File: src/rtl/hazard_unit_if.sv
// Hazard unit interface: pipeline status in, stage enables/flushes and status out.
interface hazard_unit_if #(
  parameter int unsigned CNT_W = 16
);
  logic [4:0]       id_rs;
  logic [4:0]       id_rt;
  logic             id_uses_rt;
  logic [4:0]       ex_rd;
  logic             ex_memRead;
  logic             mem_req;
  logic             dhit;
  logic             ihit;
  logic             branch_taken;
  logic             halt;

  logic             pc_en;
  logic             if_id_en;
  logic             id_ex_en;
  logic             ex_mem_en;
  logic             mem_wb_en;
  logic             if_id_flush;
  logic             id_ex_flush;
  logic [1:0]       state;
  logic [CNT_W-1:0] stall_cycles;
  logic             timeout;

  // Pipeline side: drives status, consumes control
  modport master (
    output id_rs, id_rt, id_uses_rt, ex_rd, ex_memRead, mem_req, dhit, ihit, branch_taken, halt,
    input  pc_en, if_id_en, id_ex_en, ex_mem_en, mem_wb_en, if_id_flush, id_ex_flush,
    input  state, stall_cycles, timeout
  );

  // Hazard unit side
  modport slave (
    input  id_rs, id_rt, id_uses_rt, ex_rd, ex_memRead, mem_req, dhit, ihit, branch_taken, halt,
    output pc_en, if_id_en, id_ex_en, ex_mem_en, mem_wb_en, if_id_flush, id_ex_flush,
    output state, stall_cycles, timeout
  );
endinterface

File: src/rtl/hazard_unit.sv
// Pipeline hazard unit: data-wait, load-use, branch and fetch-miss handling,
// halt latch, stall statistics and a sticky data-wait timeout flag.
module hazard_unit #(
  parameter int unsigned MAX_WAIT = 15,
  parameter int unsigned CNT_W    = 16
) (
  input logic          CLK,
  input logic          nRST,
  hazard_unit_if.slave hif
);

  typedef enum logic [1:0] {
    StRun     = 2'd0,
    StDwait   = 2'd1,
    StLustall = 2'd2,
    StHalted  = 2'd3
  } state_e;

  localparam int unsigned WaitW = (MAX_WAIT < 2) ? 1 : $clog2(MAX_WAIT + 1);
  localparam logic [WaitW-1:0] WaitMax = WaitW'(MAX_WAIT);

  state_e           state_q, state_d;
  logic [CNT_W-1:0] stall_cycles_q, stall_cycles_d;
  logic [WaitW-1:0] wait_cnt_q, wait_cnt_d;
  logic             timeout_q, timeout_d;

  logic pc_en, if_id_en, id_ex_en, ex_mem_en, mem_wb_en;
  logic if_id_flush, id_ex_flush;
  logic data_wait, load_use;

  assign data_wait = hif.mem_req && !hif.dhit;
  // r0 is hardwired zero, so a load targeting it never creates a dependency
  assign load_use  = hif.ex_memRead && (hif.ex_rd != 5'd0) &&
                     ((hif.ex_rd == hif.id_rs) || (hif.id_uses_rt && (hif.ex_rd == hif.id_rt)));

  // Stage controls and next state, highest-priority condition wins
  always_comb begin
    pc_en       = 1'b1;
    if_id_en    = 1'b1;
    id_ex_en    = 1'b1;
    ex_mem_en   = 1'b1;
    mem_wb_en   = 1'b1;
    if_id_flush = 1'b0;
    id_ex_flush = 1'b0;
    state_d     = StRun;
    if (!nRST) begin
      {pc_en, if_id_en, id_ex_en, ex_mem_en, mem_wb_en} = 5'b00000;
      if_id_flush = 1'b1;
      id_ex_flush = 1'b1;
    end else if (state_q == StHalted) begin
      {pc_en, if_id_en, id_ex_en, ex_mem_en, mem_wb_en} = 5'b00000;
      state_d = StHalted;
    end else begin
      if (data_wait) begin
        {pc_en, if_id_en, id_ex_en, ex_mem_en, mem_wb_en} = 5'b00000;
        state_d = StDwait;
      end else if (load_use) begin
        // Hold PC and IF/ID, drop a bubble into EX; a taken branch in EX waits a cycle
        pc_en       = 1'b0;
        if_id_en    = 1'b0;
        id_ex_flush = 1'b1;
        state_d     = StLustall;
      end else if (hif.branch_taken) begin
        if_id_flush = 1'b1;
        id_ex_flush = 1'b1;
      end else if (!hif.ihit) begin
        pc_en       = 1'b0;
        if_id_flush = 1'b1;
      end
      // Halt lets this cycle's controls stand and parks the pipeline afterwards
      if (hif.halt) state_d = StHalted;
    end
  end

  // Wait counter, sticky timeout and stall statistics next-state
  always_comb begin
    wait_cnt_d = '0;
    if (state_d == StDwait) begin
      wait_cnt_d = (wait_cnt_q >= WaitMax) ? WaitMax : wait_cnt_q + 1'b1;
    end
    timeout_d      = timeout_q || (wait_cnt_d >= WaitMax);
    stall_cycles_d = stall_cycles_q;
    if (!pc_en && (state_q != StHalted) && !(&stall_cycles_q)) begin
      stall_cycles_d = stall_cycles_q + 1'b1;
    end
  end

  // State registers with synchronous active-low reset
  always_ff @(posedge CLK) begin
    if (!nRST) begin
      state_q        <= StRun;
      stall_cycles_q <= '0;
      wait_cnt_q     <= '0;
      timeout_q      <= 1'b0;
    end else begin
      state_q        <= state_d;
      stall_cycles_q <= stall_cycles_d;
      wait_cnt_q     <= wait_cnt_d;
      timeout_q      <= timeout_d;
    end
  end

  assign hif.pc_en        = pc_en;
  assign hif.if_id_en     = if_id_en;
  assign hif.id_ex_en     = id_ex_en;
  assign hif.ex_mem_en    = ex_mem_en;
  assign hif.mem_wb_en    = mem_wb_en;
  assign hif.if_id_flush  = if_id_flush;
  assign hif.id_ex_flush  = id_ex_flush;
  assign hif.state        = state_q;
  assign hif.stall_cycles = stall_cycles_q;
  assign hif.timeout      = timeout_q;

endmodule

File: src/flat_wrapper.sv
// flat-port wrapper written by rule: the top's interface ports become plain ports
module hazard_unit_flat 
#(
  parameter int unsigned MAX_WAIT = 15,
  parameter int unsigned CNT_W    = 16
)
  (CLK, nRST, hif_id_rs, hif_id_rt, hif_id_uses_rt, hif_ex_rd, hif_ex_memRead, hif_mem_req, hif_dhit, hif_ihit, hif_branch_taken, hif_halt, hif_pc_en, hif_if_id_en, hif_id_ex_en, hif_ex_mem_en, hif_mem_wb_en, hif_if_id_flush, hif_id_ex_flush, hif_state, hif_stall_cycles, hif_timeout);
  hazard_unit_if #(.CNT_W(CNT_W)) hif_i ();
  input logic CLK;
  input logic nRST;
  input wire logic [$bits(hif_i.id_rs)-1:0] hif_id_rs;
  input wire logic [$bits(hif_i.id_rt)-1:0] hif_id_rt;
  input wire logic [$bits(hif_i.id_uses_rt)-1:0] hif_id_uses_rt;
  input wire logic [$bits(hif_i.ex_rd)-1:0] hif_ex_rd;
  input wire logic [$bits(hif_i.ex_memRead)-1:0] hif_ex_memRead;
  input wire logic [$bits(hif_i.mem_req)-1:0] hif_mem_req;
  input wire logic [$bits(hif_i.dhit)-1:0] hif_dhit;
  input wire logic [$bits(hif_i.ihit)-1:0] hif_ihit;
  input wire logic [$bits(hif_i.branch_taken)-1:0] hif_branch_taken;
  input wire logic [$bits(hif_i.halt)-1:0] hif_halt;
  output wire logic [$bits(hif_i.pc_en)-1:0] hif_pc_en;
  output wire logic [$bits(hif_i.if_id_en)-1:0] hif_if_id_en;
  output wire logic [$bits(hif_i.id_ex_en)-1:0] hif_id_ex_en;
  output wire logic [$bits(hif_i.ex_mem_en)-1:0] hif_ex_mem_en;
  output wire logic [$bits(hif_i.mem_wb_en)-1:0] hif_mem_wb_en;
  output wire logic [$bits(hif_i.if_id_flush)-1:0] hif_if_id_flush;
  output wire logic [$bits(hif_i.id_ex_flush)-1:0] hif_id_ex_flush;
  output wire logic [$bits(hif_i.state)-1:0] hif_state;
  output wire logic [$bits(hif_i.stall_cycles)-1:0] hif_stall_cycles;
  output wire logic [$bits(hif_i.timeout)-1:0] hif_timeout;
  assign hif_i.id_rs = hif_id_rs;
  assign hif_i.id_rt = hif_id_rt;
  assign hif_i.id_uses_rt = hif_id_uses_rt;
  assign hif_i.ex_rd = hif_ex_rd;
  assign hif_i.ex_memRead = hif_ex_memRead;
  assign hif_i.mem_req = hif_mem_req;
  assign hif_i.dhit = hif_dhit;
  assign hif_i.ihit = hif_ihit;
  assign hif_i.branch_taken = hif_branch_taken;
  assign hif_i.halt = hif_halt;
  assign hif_pc_en = hif_i.pc_en;
  assign hif_if_id_en = hif_i.if_id_en;
  assign hif_id_ex_en = hif_i.id_ex_en;
  assign hif_ex_mem_en = hif_i.ex_mem_en;
  assign hif_mem_wb_en = hif_i.mem_wb_en;
  assign hif_if_id_flush = hif_i.if_id_flush;
  assign hif_id_ex_flush = hif_i.id_ex_flush;
  assign hif_state = hif_i.state;
  assign hif_stall_cycles = hif_i.stall_cycles;
  assign hif_timeout = hif_i.timeout;
  hazard_unit #(.MAX_WAIT(MAX_WAIT), .CNT_W(CNT_W)) u_core (.CLK(CLK), .nRST(nRST), .hif(hif_i));
endmodule
File: config.mk
export PLATFORM = ihp-sg13g2
export DESIGN_NAME = hazard_unit_flat
export DESIGN_NICKNAME = d
export VERILOG_FILES = /design/src/rtl/hazard_unit_if.sv /design/src/rtl/hazard_unit.sv /design/src/flat_wrapper.sv
export SDC_FILE = /design/constraint.sdc
export NUM_CORES = 1
export LEC_CHECK = 0
export BUFFER_PORTS_ARGS = -buffer_cell sg13g2_buf_4
export CORE_MARGIN = 25
export CORE_UTILIZATION = 37
export CTS_CLUSTER_DIAMETER = 60
export CTS_CLUSTER_SIZE = 6
export DETAILED_ROUTE_END_ITERATION = 10
export GPL_TIMING_DRIVEN = 0
export PLACE_DENSITY = 0.63
export SETUP_SLACK_MARGIN = 0.15
export SLEW_MARGIN = 20
export SYNTH_ARGS = -nofsm -noshare
export SYNTH_HDL_FRONTEND = slang
export SYNTH_SLANG_ARGS = --single-unit
File: constraint.sdc
create_clock -name CLK -period 1.47 [get_ports CLK]
set_input_delay 0.294 -clock CLK [delete_from_list [all_inputs] [get_ports CLK]]
set_output_delay 0.294 -clock CLK [all_outputs]
set_load 0.005 [all_outputs]
==> results of run 1 <==
-- cell usage after synthesis, types with 2 or more instances --
library cell  count  area [sq um]
nand4_1           6         65.32
dfrbpq_1         23          1127
nor3_1            3         27.22
inv_1            10         54.43
a21oi_1          11         99.79
nand2b_1          2         18.14
xor2_1            9         130.6
o21ai_1           4         36.29
buf_2             2         18.14
and3_1            4         50.80
nand2_1           5         36.29
mux2_1           12         217.7
nand3_1          13         117.9
buf_1             6         43.55
nor2_1           21         152.4
a21o_1            3         38.10
and2_1           18         163.3
and4_1            5         72.58
-- cell usage in the layout, fill, tap and decap left out, drive strengths merged --
| cell type | count |
|---|---|
| buf | 78 |
| tiehi | 23 |
| dfrbpq | 23 |
| nor2 | 21 |
| and2 | 18 |
| nand3 | 13 |
| mux2 | 12 |
| inv | 11 |
| a21oi | 11 |
| xor2 | 9 |
| nand4 | 6 |
| nand2 | 5 |
| and4 | 5 |
| o21ai | 4 |
| and3 | 4 |
| nor3 | 4 |
| a21o | 3 |
| nand2b | 2 |
| or4 | 2 |
| nor4 | 1 |
| xnor2 | 1 |
| a22oi | 1 |
| a221oi | 1 |
-- logic make-up after synthesis --
group | after synthesis | synth area share
buffers and inverters | 19 | 0.05024
muxes | 12 | 0.08374
other | 1 | 0.002791
AOI/OAI and AO/OA | 20 | 0.07675
and+or+nand+nor | 81 | 0.2973
DFF | 23 | 0.4334
xor gates and xnor gates | 10 | 0.05583
-- timing repair --
| action | CTS | global route |
|---|---|---|
| pin swaps | 5 | 8 |
| gates resized for setup | 14 | 20 |
| setup buffers | 4 | 5 |
| setup endpoints to repair | 15 | 20 |
-- through the flow --
step / TNS [ps] / hold WS (ps) / instances
floorplan: 0 / 288.6 / 188
global placement: 0 / 314.9 / 237
detailed placement: -1375 / 321.8 / 243
CTS: 0 / 325.9 / 253
global route: -35.42 / 333.4 / 258
finish: 0 / 327.1 / 258
-- where the power goes --
group	internal, uW	switching, uW
Combinational	117	77.5
Clock	128	144
Sequential	859	7.45
-- flip-flops by register name, summed over array words and instances (netlist names) --
name / flops
u_core.hif.timeout: 1
u_core.wait_cnt_q: 4
u_core.hif.stall_cycles: 16
u_core.hif.state: 2
-- layout make-up --
type	instances	share of cell area
Inverter	10	0.01550
Clock inverter	1	0.001409
Clock buffer	5	0.01879
Sequential cell	23	0.2945
Timing Repair Buffer	64	0.2536
Multi-Input combinational cell	123	0.3509
Buffer	9	0.02208
Tie cell	23	0.04321
-- how the worst min path moves through the flow --
stage | start | slack, ps | cells after the start | to
floorplan | u_core.wait_cnt_q[3] | 290 | 2 | u_core.wait_cnt_q[3]
global placement | u_core.wait_cnt_q[3] | 310 | 2 | u_core.wait_cnt_q[3]
detailed placement | u_core.wait_cnt_q[0] | 320 | 1 | u_core.wait_cnt_q[0]
CTS | hif_mem_req | 330 | 3 | u_core.hif.state[0]
global route | hif_mem_req | 330 | 3 | u_core.hif.state[0]
finish | u_core.wait_cnt_q[0] | 330 | 1 | u_core.wait_cnt_q[0]
-- layer usage --
metal,vias up,global-route usage,part of all wire
Metal5,-,0,0
Metal4,0,0,0.018
Metal3,26,0.08471,0.48
Metal2,563,0.1170,0.51
Metal1,755,-,-
==> results.json, run 1 <==
{
  "status": "finished, final reports clean",
  "worstReg2RegEnd": "u_core.hif.stall_cycles[12]",
  "path_clk_slew_ps": 40,
  "path_cells": "buf_16 > xor2_1 > nor4_2 > a22oi_1 > o21ai_1 > buf_2 > buf_8 > inv_4 > buf_8",
  "postLayoutCoreUtil": 0.5860,
  "worst_clock_skew_ps": 7.922,
  "port_buffers": 49,
  "num_rows": 21,
  "critPathLaunch": "hif_ex_rd[2]",
  "wl_metal4_microns": 110,
  "setup_ws_ps": 17.69,
  "gp_congestion": 0.5642,
  "hold_class": "reg2reg",
  "tightest_slew_ps": 184.8,
  "min_period_ps": 1452,
  "postRouteAntennaNets": 0,
  "fmax_mhz": 688.6,
  "r2r_slack_ps": 180,
  "syn-cell-area_sq_um": 2600,
  "drt-vias-per-instance": 5.209,
  "leakage_uw": 0.1954,
  "ys_seq_elements": 23,
  "syn_inst": 166,
  "critical_path.startpoint_type": "primary input",
  "power_uw": 1334,
  "clk_latency_ps": 200,
  "die_h_microns": 133.8,
  "crit_family": "buffers and inverters",
  "cts.sinks": 23,
  "rsz0062_at_grt": "yes",
  "crit_slowest_cell": "nor4_2",
  "cpMostUsedCell": "buf_8",
  "multi_input_area_sq_um": 1355,
  "drv_fanout": 0,
  "grt-ovfl-total": 0,
  "synth-main-ff-cell": "dfrbpq_1",
  "cp_num_cells": 9,
  "maxSlewViolCount": 0,
  "place_ws_ps": -150.3,
  "yosysSeqAreaShare": 0.4334,
  "routedWlPerCell_microns": 24.17,
  "n_fill_cell": 369,
  "rr_worst_depth": 7,
  "hold_viol": 0,
  "wl_metal3_microns": 2965,
  "worstReg2RegStart": "u_core.hif.stall_cycles[2]",
  "grt_pass1_vias": 1409,
  "drt_wl_total_microns": 6237,
  "slowest_delay_ps": 140,
  "drt_iter0_markers": 60,
  "fin_area_sq_um": 3863,
  "numCtsBuffers": 5,
  "powerDensity_nw_per_um2": 345.3,
  "required_ps": 1180,
  "layout-drive-gt1-share": 0.3023,
  "clockBufferDepth": 2,
  "drv_cap": 0,
  "endpoint_kind": "output port",
  "route.vias.total": 1344,
  "grt_antenna_before_repair": 0,
  "drt_first_pass_iters": 4,
  "grt_max_degree": 9,
  "max-slew-margin-rel": 0.9263,
  "path_buf_inv": 5,
  "seq_area_sq_um": 1138,
  "die_area_sq_um": 17910,
  "arrival_ps": 1160,
  "diodes": 0,
  "fin_crit_sh": 0.9880,
  "ctsHoldBuffers": 0,
  "start_util": 0.3944,
  "drt-metal2-wl_microns": 3161,
  "io_pins": 50,
  "area_growth_pct": 48.57,
  "avgSynthCellArea_sq_um": 15.66,
  "setup_viol_count_final": 0,
  "htreeDepth": 2,
  "endpoint": "hif_pc_en",
  "core_area_sq_um": 6592,
  "die-width_microns": 133.8,
  "place_area_sq_um": 3514,
  "yosys_warnings": 1,
  "crit_fanout": 3,
  "synth_cell_types": 27,
  "drc": 0,
  "grt_pass1_wl_microns": 9633,
  "grt_use_total": 0.04957,
  "path_class": "in2out",
  "hpwlAfterDp_microns": 4943,
  "peakVddDrop_mv": 1.819,
  "clock-root-buffer": "buf_4",
  "nets": 283,
  "nWellTaps": 0,
  "cts_tree": "built"
}
(Power assumes the default switching activity.)
==> run 2: changes to the inputs <==
Settings changed: CORE_MARGIN 25 to default.
==> run 2 against run 1 <==
Net effect: setup slack improved by 32 ps; cell count rose by 0.78%; register-to-register slack barely moved; critical path type unchanged; largest cell class unchanged.
==> results.json, run 2 (synthesized netlist as in run 1, its figures left out) <==
{
  "diodes": 0,
  "num_rows": 21,
  "rsz0062_at_grt": "yes",
  "fin_crit_sh": 0.9660,
  "critical_path.startpoint_type": "primary input",
  "wl_metal4_microns": 66,
  "grt_pass1_vias": 1455,
  "postRouteAntennaNets": 0,
  "p_sw_frac": 0.1625,
  "p_clk_frac": 0.197,
  "leakage_uw": 0.1982,
  "use_metal2": 0.1367,
  "drt_first_pass_iters": 4,
  "drv_cap": 0,
  "grt-ovfl-total": 0,
  "tightest_slew_ps": 154.8,
  "wl_metal3_microns": 2580,
  "r2r_slack_ps": 190,
  "start_util": 0.3922,
  "seq_power_share": 0.657,
  "nWellTaps": 0,
  "clockBufferDepth": 2,
  "grt_antenna_before_repair": 0,
  "maxSlewViolCount": 0,
  "clock-root-buffer": "buf_4",
  "grt_pass1_wl_microns": 8913,
  "hold_path_end": "u_core.wait_cnt_q[3]",
  "grt_busiest_layer": "Metal2",
  "power_uw": 1319,
  "drc": 0,
  "io_pins": 50,
  "grt_use_total": 0.05634,
  "gp_congestion": 0.5599,
  "hold_viol": 0,
  "cts.sinks": 23,
  "drv_fanout": 0,
  "drt-vias-per-instance": 5.181,
  "nets": 285,
  "drt_iter0_markers": 34,
  "powerDensity_nw_per_um2": 340.9,
  "peakVddDrop_mv": 1.858,
  "place_inst": 243,
  "hold_start": "u_core.wait_cnt_q[3]",
  "hpwlAfterDp_microns": 4430,
  "comb_power_share": 0.146,
  "drt_wl_total_microns": 5490,
  "path_class": "in2out",
  "fmax_mhz": 704.2,
  "worstReg2RegEnd": "u_core.hif.stall_cycles[12]",
  "die-width_microns": 118.8,
  "use_metal4": 0,
  "p_int_uw": 1105,
  "routedWlPerCell_microns": 21.12,
  "cts_tree": "built",
  "endpoint_kind": "output port",
  "die_area_sq_um": 14120,
  "hold-path-cell-count": 2,
  "drt-metal2-wl_microns": 2843,
  "power_switching_uw": 214.5,
  "port_buffers": 49,
  "grt_max_degree": 9,
  "area_growth_pct": 48.85,
  "final_cell_mix": "buf_4 (51), tiehi (23), nor2_1 (19), dfrbpq_1 (19), and2_1 (18)",
  "route.vias.total": 1347,
  "rr_worst_depth": 7,
  "arrival_ps": 1130,
  "min_period_ps": 1420,
  "clk_latency_ps": 190,
  "final_cells": 260,
  "setup_viol_count_final": 0,
  "max-slew-margin-rel": 0.9383,
  "layout-drive-gt1-share": 0.3000,
  "crit_fanout": 2,
  "path_clk_slew_ps": 40,
  "worst_clock_skew_ps": 3.106,
  "die_h_microns": 118.8,
  "core_area_sq_um": 6630,
  "required_ps": 1180,
  "status": "finished, final reports clean",
  "worstReg2RegStart": "u_core.hif.stall_cycles[0]",
  "htreeDepth": 2,
  "grtUsagemetal3": 0.09362,
  "final_common_cell": "buf_4",
  "hold_class": "reg2reg",
  "numCtsBuffers": 5,
  "ctsHoldBuffers": 0,
  "largest_register_ffs": 16
}
run 2: changes by cell type in the layout (fill, tap and decap cells not counted), sizes merged:
cell	previous run	this run
buf	78	80
run 2: critical path, cell delays in order:
cell and delay, ps:
buf_16 60, xor2_1 110, nor4_2 150, a22oi_1 110
o21ai_1 130, buf_2 120, buf_8 70, inv_4 20
buf_8 60
run 2: stage by stage:
step | utilization | instance area (sq um) | setup WS (ps) | TNS [ps] | hold slack, ps
floorplan | - | 2760 | 212.8 | 0 | 288.6
global placement | 0.5235 | 3471 | -10.28 | -14.53 | 309.0
detailed placement | 0.5301 | 3514 | -164.6 | -1658 | 317.5
CTS | 0.5662 | 3754 | 25.45 | 0 | 323.1
global route | 0.5837 | 3870 | -28.91 | -60.20 | 329.2
finish | 0.5837 | 3870 | 49.99 | 0 | 328.2
run 2: final cells by class:
cell class / count / area [sq um]
Inverter: 10 / 59.88
Sequential cell: 23 / 1134
Clock inverter: 1 / 5.443
Multi-Input combinational cell: 123 / 1354
Timing Repair Buffer: 66 / 992.5
Clock buffer: 5 / 72.58
Fill cell: 379 / 2760
Buffer: 9 / 85.28
Tie cell: 23 / 166.9
run 2: worst max path at each step:
stage / from / endpoint / slack [ps] / cells past startpoint
final: hif_id_rt[0] / hif_pc_en / 50 / 9
after global routing: hif_id_rt[0] / hif_pc_en / -30 / 9
after CTS: hif_ex_rd[4] / hif_pc_en / 30 / 9
after detailed placement: hif_ex_rd[0] / u_core.hif.stall_cycles[11] / -160 / 9
after global placement: hif_ex_rd[0] / hif_pc_en / -10 / 8
after floorplan: hif_id_rt[4] / u_core.hif.stall_cycles[14] / 210 / 7
run 2: per-layer routing:
metal,part of all wire,vias up
Metal1,-,754
Metal2,0.52,576
Metal4,0.012,0
Metal3,0.47,17
Metal5,0,-
run 2: repair_timing:
item | in CTS | in global routing
setup endpoints to repair | 16 | 20
setup buffers | 8 | 3
pin swaps | 5 | 8
gates resized for setup | 17 | 17
run 2: power groups by stage:
| stage | clock [uW] | sequential (uW) | combinational, uW |
|---|---|---|---|
| floorplan | 0 | 874 | 67.0 |
| global placement | 0 | 877 | 148 |
| detailed placement | 0 | 877 | 154 |
| CTS | 273 | 865 | 177 |
| global route | 301 | 866 | 209 |
| finish | 260 | 867 | 193 |
==> run 3: changes to the inputs <==
Settings changed: CORE_ASPECT_RATIO from default to 0.7.
==> run 3 against run 2 <==
Net effect: non-clock buffer count rose by 4; first-iteration DRC count rose by 97%; clock skew fell by 1.7 ps; count of clock-buffer cells in the layout did not move; wire length rose by 5.9%; design area rose by 2.0%; critical path type unchanged; critical endpoint unchanged; largest power group unchanged; highest routed layer unchanged.
==> results.json, run 3 (synthesized netlist as in run 1, its figures left out) <==
{
  "status": "finished, final reports clean",
  "grt-ovfl-total": 0,
  "grt_pass1_vias": 1424,
  "hpwlAfterDp_microns": 4348,
  "grtUsagemetal3": 0.1036,
  "num_rows": 18,
  "die-width_microns": 135.2,
  "leakage_uw": 0.2031,
  "clk_latency_ps": 190,
  "cts_tree": "built",
  "route.vias.total": 1352,
  "grt_pass1_wl_microns": 8884,
  "critical_path.startpoint_type": "primary input",
  "grt_busiest_layer": "Metal2",
  "use_metal4": 0,
  "grt_use_total": 0.05727,
  "clock-root-buffer": "buf_4",
  "powerDensity_nw_per_um2": 339.0,
  "layout-drive-gt1-share": 0.3220,
  "nWellTaps": 0,
  "start_util": 0.3827,
  "fin_area_sq_um": 3948,
  "use_metal2": 0.1277,
  "largest_register_ffs": 16,
  "grt_antenna_before_repair": 0,
  "peakVddDrop_mv": 2.093,
  "drt-vias-per-instance": 5.121,
  "path_class": "in2out",
  "drc": 0,
  "ctsHoldBuffers": 0,
  "area_growth_pct": 51.85,
  "final_common_cell": "buf_4",
  "worst_clock_skew_ps": 1.440,
  "crit_fanout": 3,
  "power_uw": 1338,
  "min_period_ps": 1435,
  "path_clk_slew_ps": 40,
  "endpoint_kind": "output port",
  "die_area_sq_um": 14210,
  "max-slew-margin-rel": 0.9257,
  "final_cell_mix": "buf_4 (51), tiehi (23), nor2_1 (19)",
  "core_area_sq_um": 6793,
  "drv_fanout": 0,
  "diodes": 0,
  "drt_first_pass_iters": 4,
  "routedWlPerCell_microns": 22.02,
  "htreeDepth": 2,
  "drv_cap": 0,
  "clockBufferDepth": 2,
  "drt_wl_total_microns": 5812,
  "fmax_mhz": 696.8,
  "fin_crit_sh": 0.9763,
  "port_buffers": 49,
  "setup_viol_count_final": 0,
  "numCtsBuffers": 5,
  "nets": 289,
  "postRouteAntennaNets": 0,
  "place_area_sq_um": 3514,
  "worst_hold_slack_ps": 323.1,
  "required_ps": 1180,
  "die_h_microns": 105.1,
  "cts.sinks": 23,
  "hold_viol": 0,
  "hold_class": "in2reg",
  "rsz0062_at_grt": "yes",
  "grt_max_degree": 9,
  "maxSlewViolCount": 0,
  "arrival_ps": 1140,
  "gp_congestion": 0.5665,
  "drt_iter0_markers": 67,
  "io_pins": 50,
  "tightest_slew_ps": 186.2
}
==> run 3: worst paths after layout <==
path	endpoint	slack [ps]	depth (start not counted)	startpoint
worst max-delay path	hif_pc_en	30	9	hif_ex_rd[4]
worst min-delay path	u_core.hif.state[0]	320	3	hif_mem_req
worst max register to register	u_core.hif.stall_cycles[8]	150	8	u_core.hif.stall_cycles[9]
worst min register to register	u_core.wait_cnt_q[3]	330	2	u_core.wait_cnt_q[3]
==> run 3: layer usage <==
layer | share of wire | routed length, microns
Metal5 | 0 | 0
Metal4 | 0.0074 | 43
Metal3 | 0.49 | 2827
Metal2 | 0.51 | 2941
==> run 3: critical path: stages <==
cell	delay (ps)
buf_16	60
xor2_1	100
nor4_2	160
a22oi_1	100
o21ai_1	140
buf_2	120
buf_8	80
inv_4	20
buf_8	60
==> run 3: stage by stage <==
step	worst slack, ps	std cells	util	TNS (ps)
after CTS	48.76	258	0.5633	0
after detailed placement	-147.5	243	0.5174	-1349
after global placement	1.905	237	0.5110	0
after floorplan	212.8	188	-	0
final	34.90	264	0.5812	0
after global routing	-44.91	264	0.5812	-113.7
==> run 3: area by class of cell <==
| type | instances | area (sq um) |
|---|---|---|
| Fill cell | 391 | 2845 |
| Buffer | 9 | 85.28 |
| Sequential cell | 23 | 1143 |
| Tie cell | 23 | 166.9 |
| Clock buffer | 5 | 72.58 |
| Multi-Input combinational cell | 123 | 1344 |
| Timing Repair Buffer | 70 | 1071 |
| Clock inverter | 1 | 5.443 |
| Inverter | 10 | 59.88 |
==> run 3: power breakdown <==
group / switching [uW] / internal, uW
Sequential: 7.06 / 860
Clock: 134 / 127
Combinational: 79.9 / 130
==> run 3: what timing repair did <==
action / CTS / global route
hold endpoints to repair: 0 / 0
gates resized for setup: 23 / 19
setup buffers: 9 / 6
setup endpoints to repair: 18 / 18
pin swaps: 12 / 4
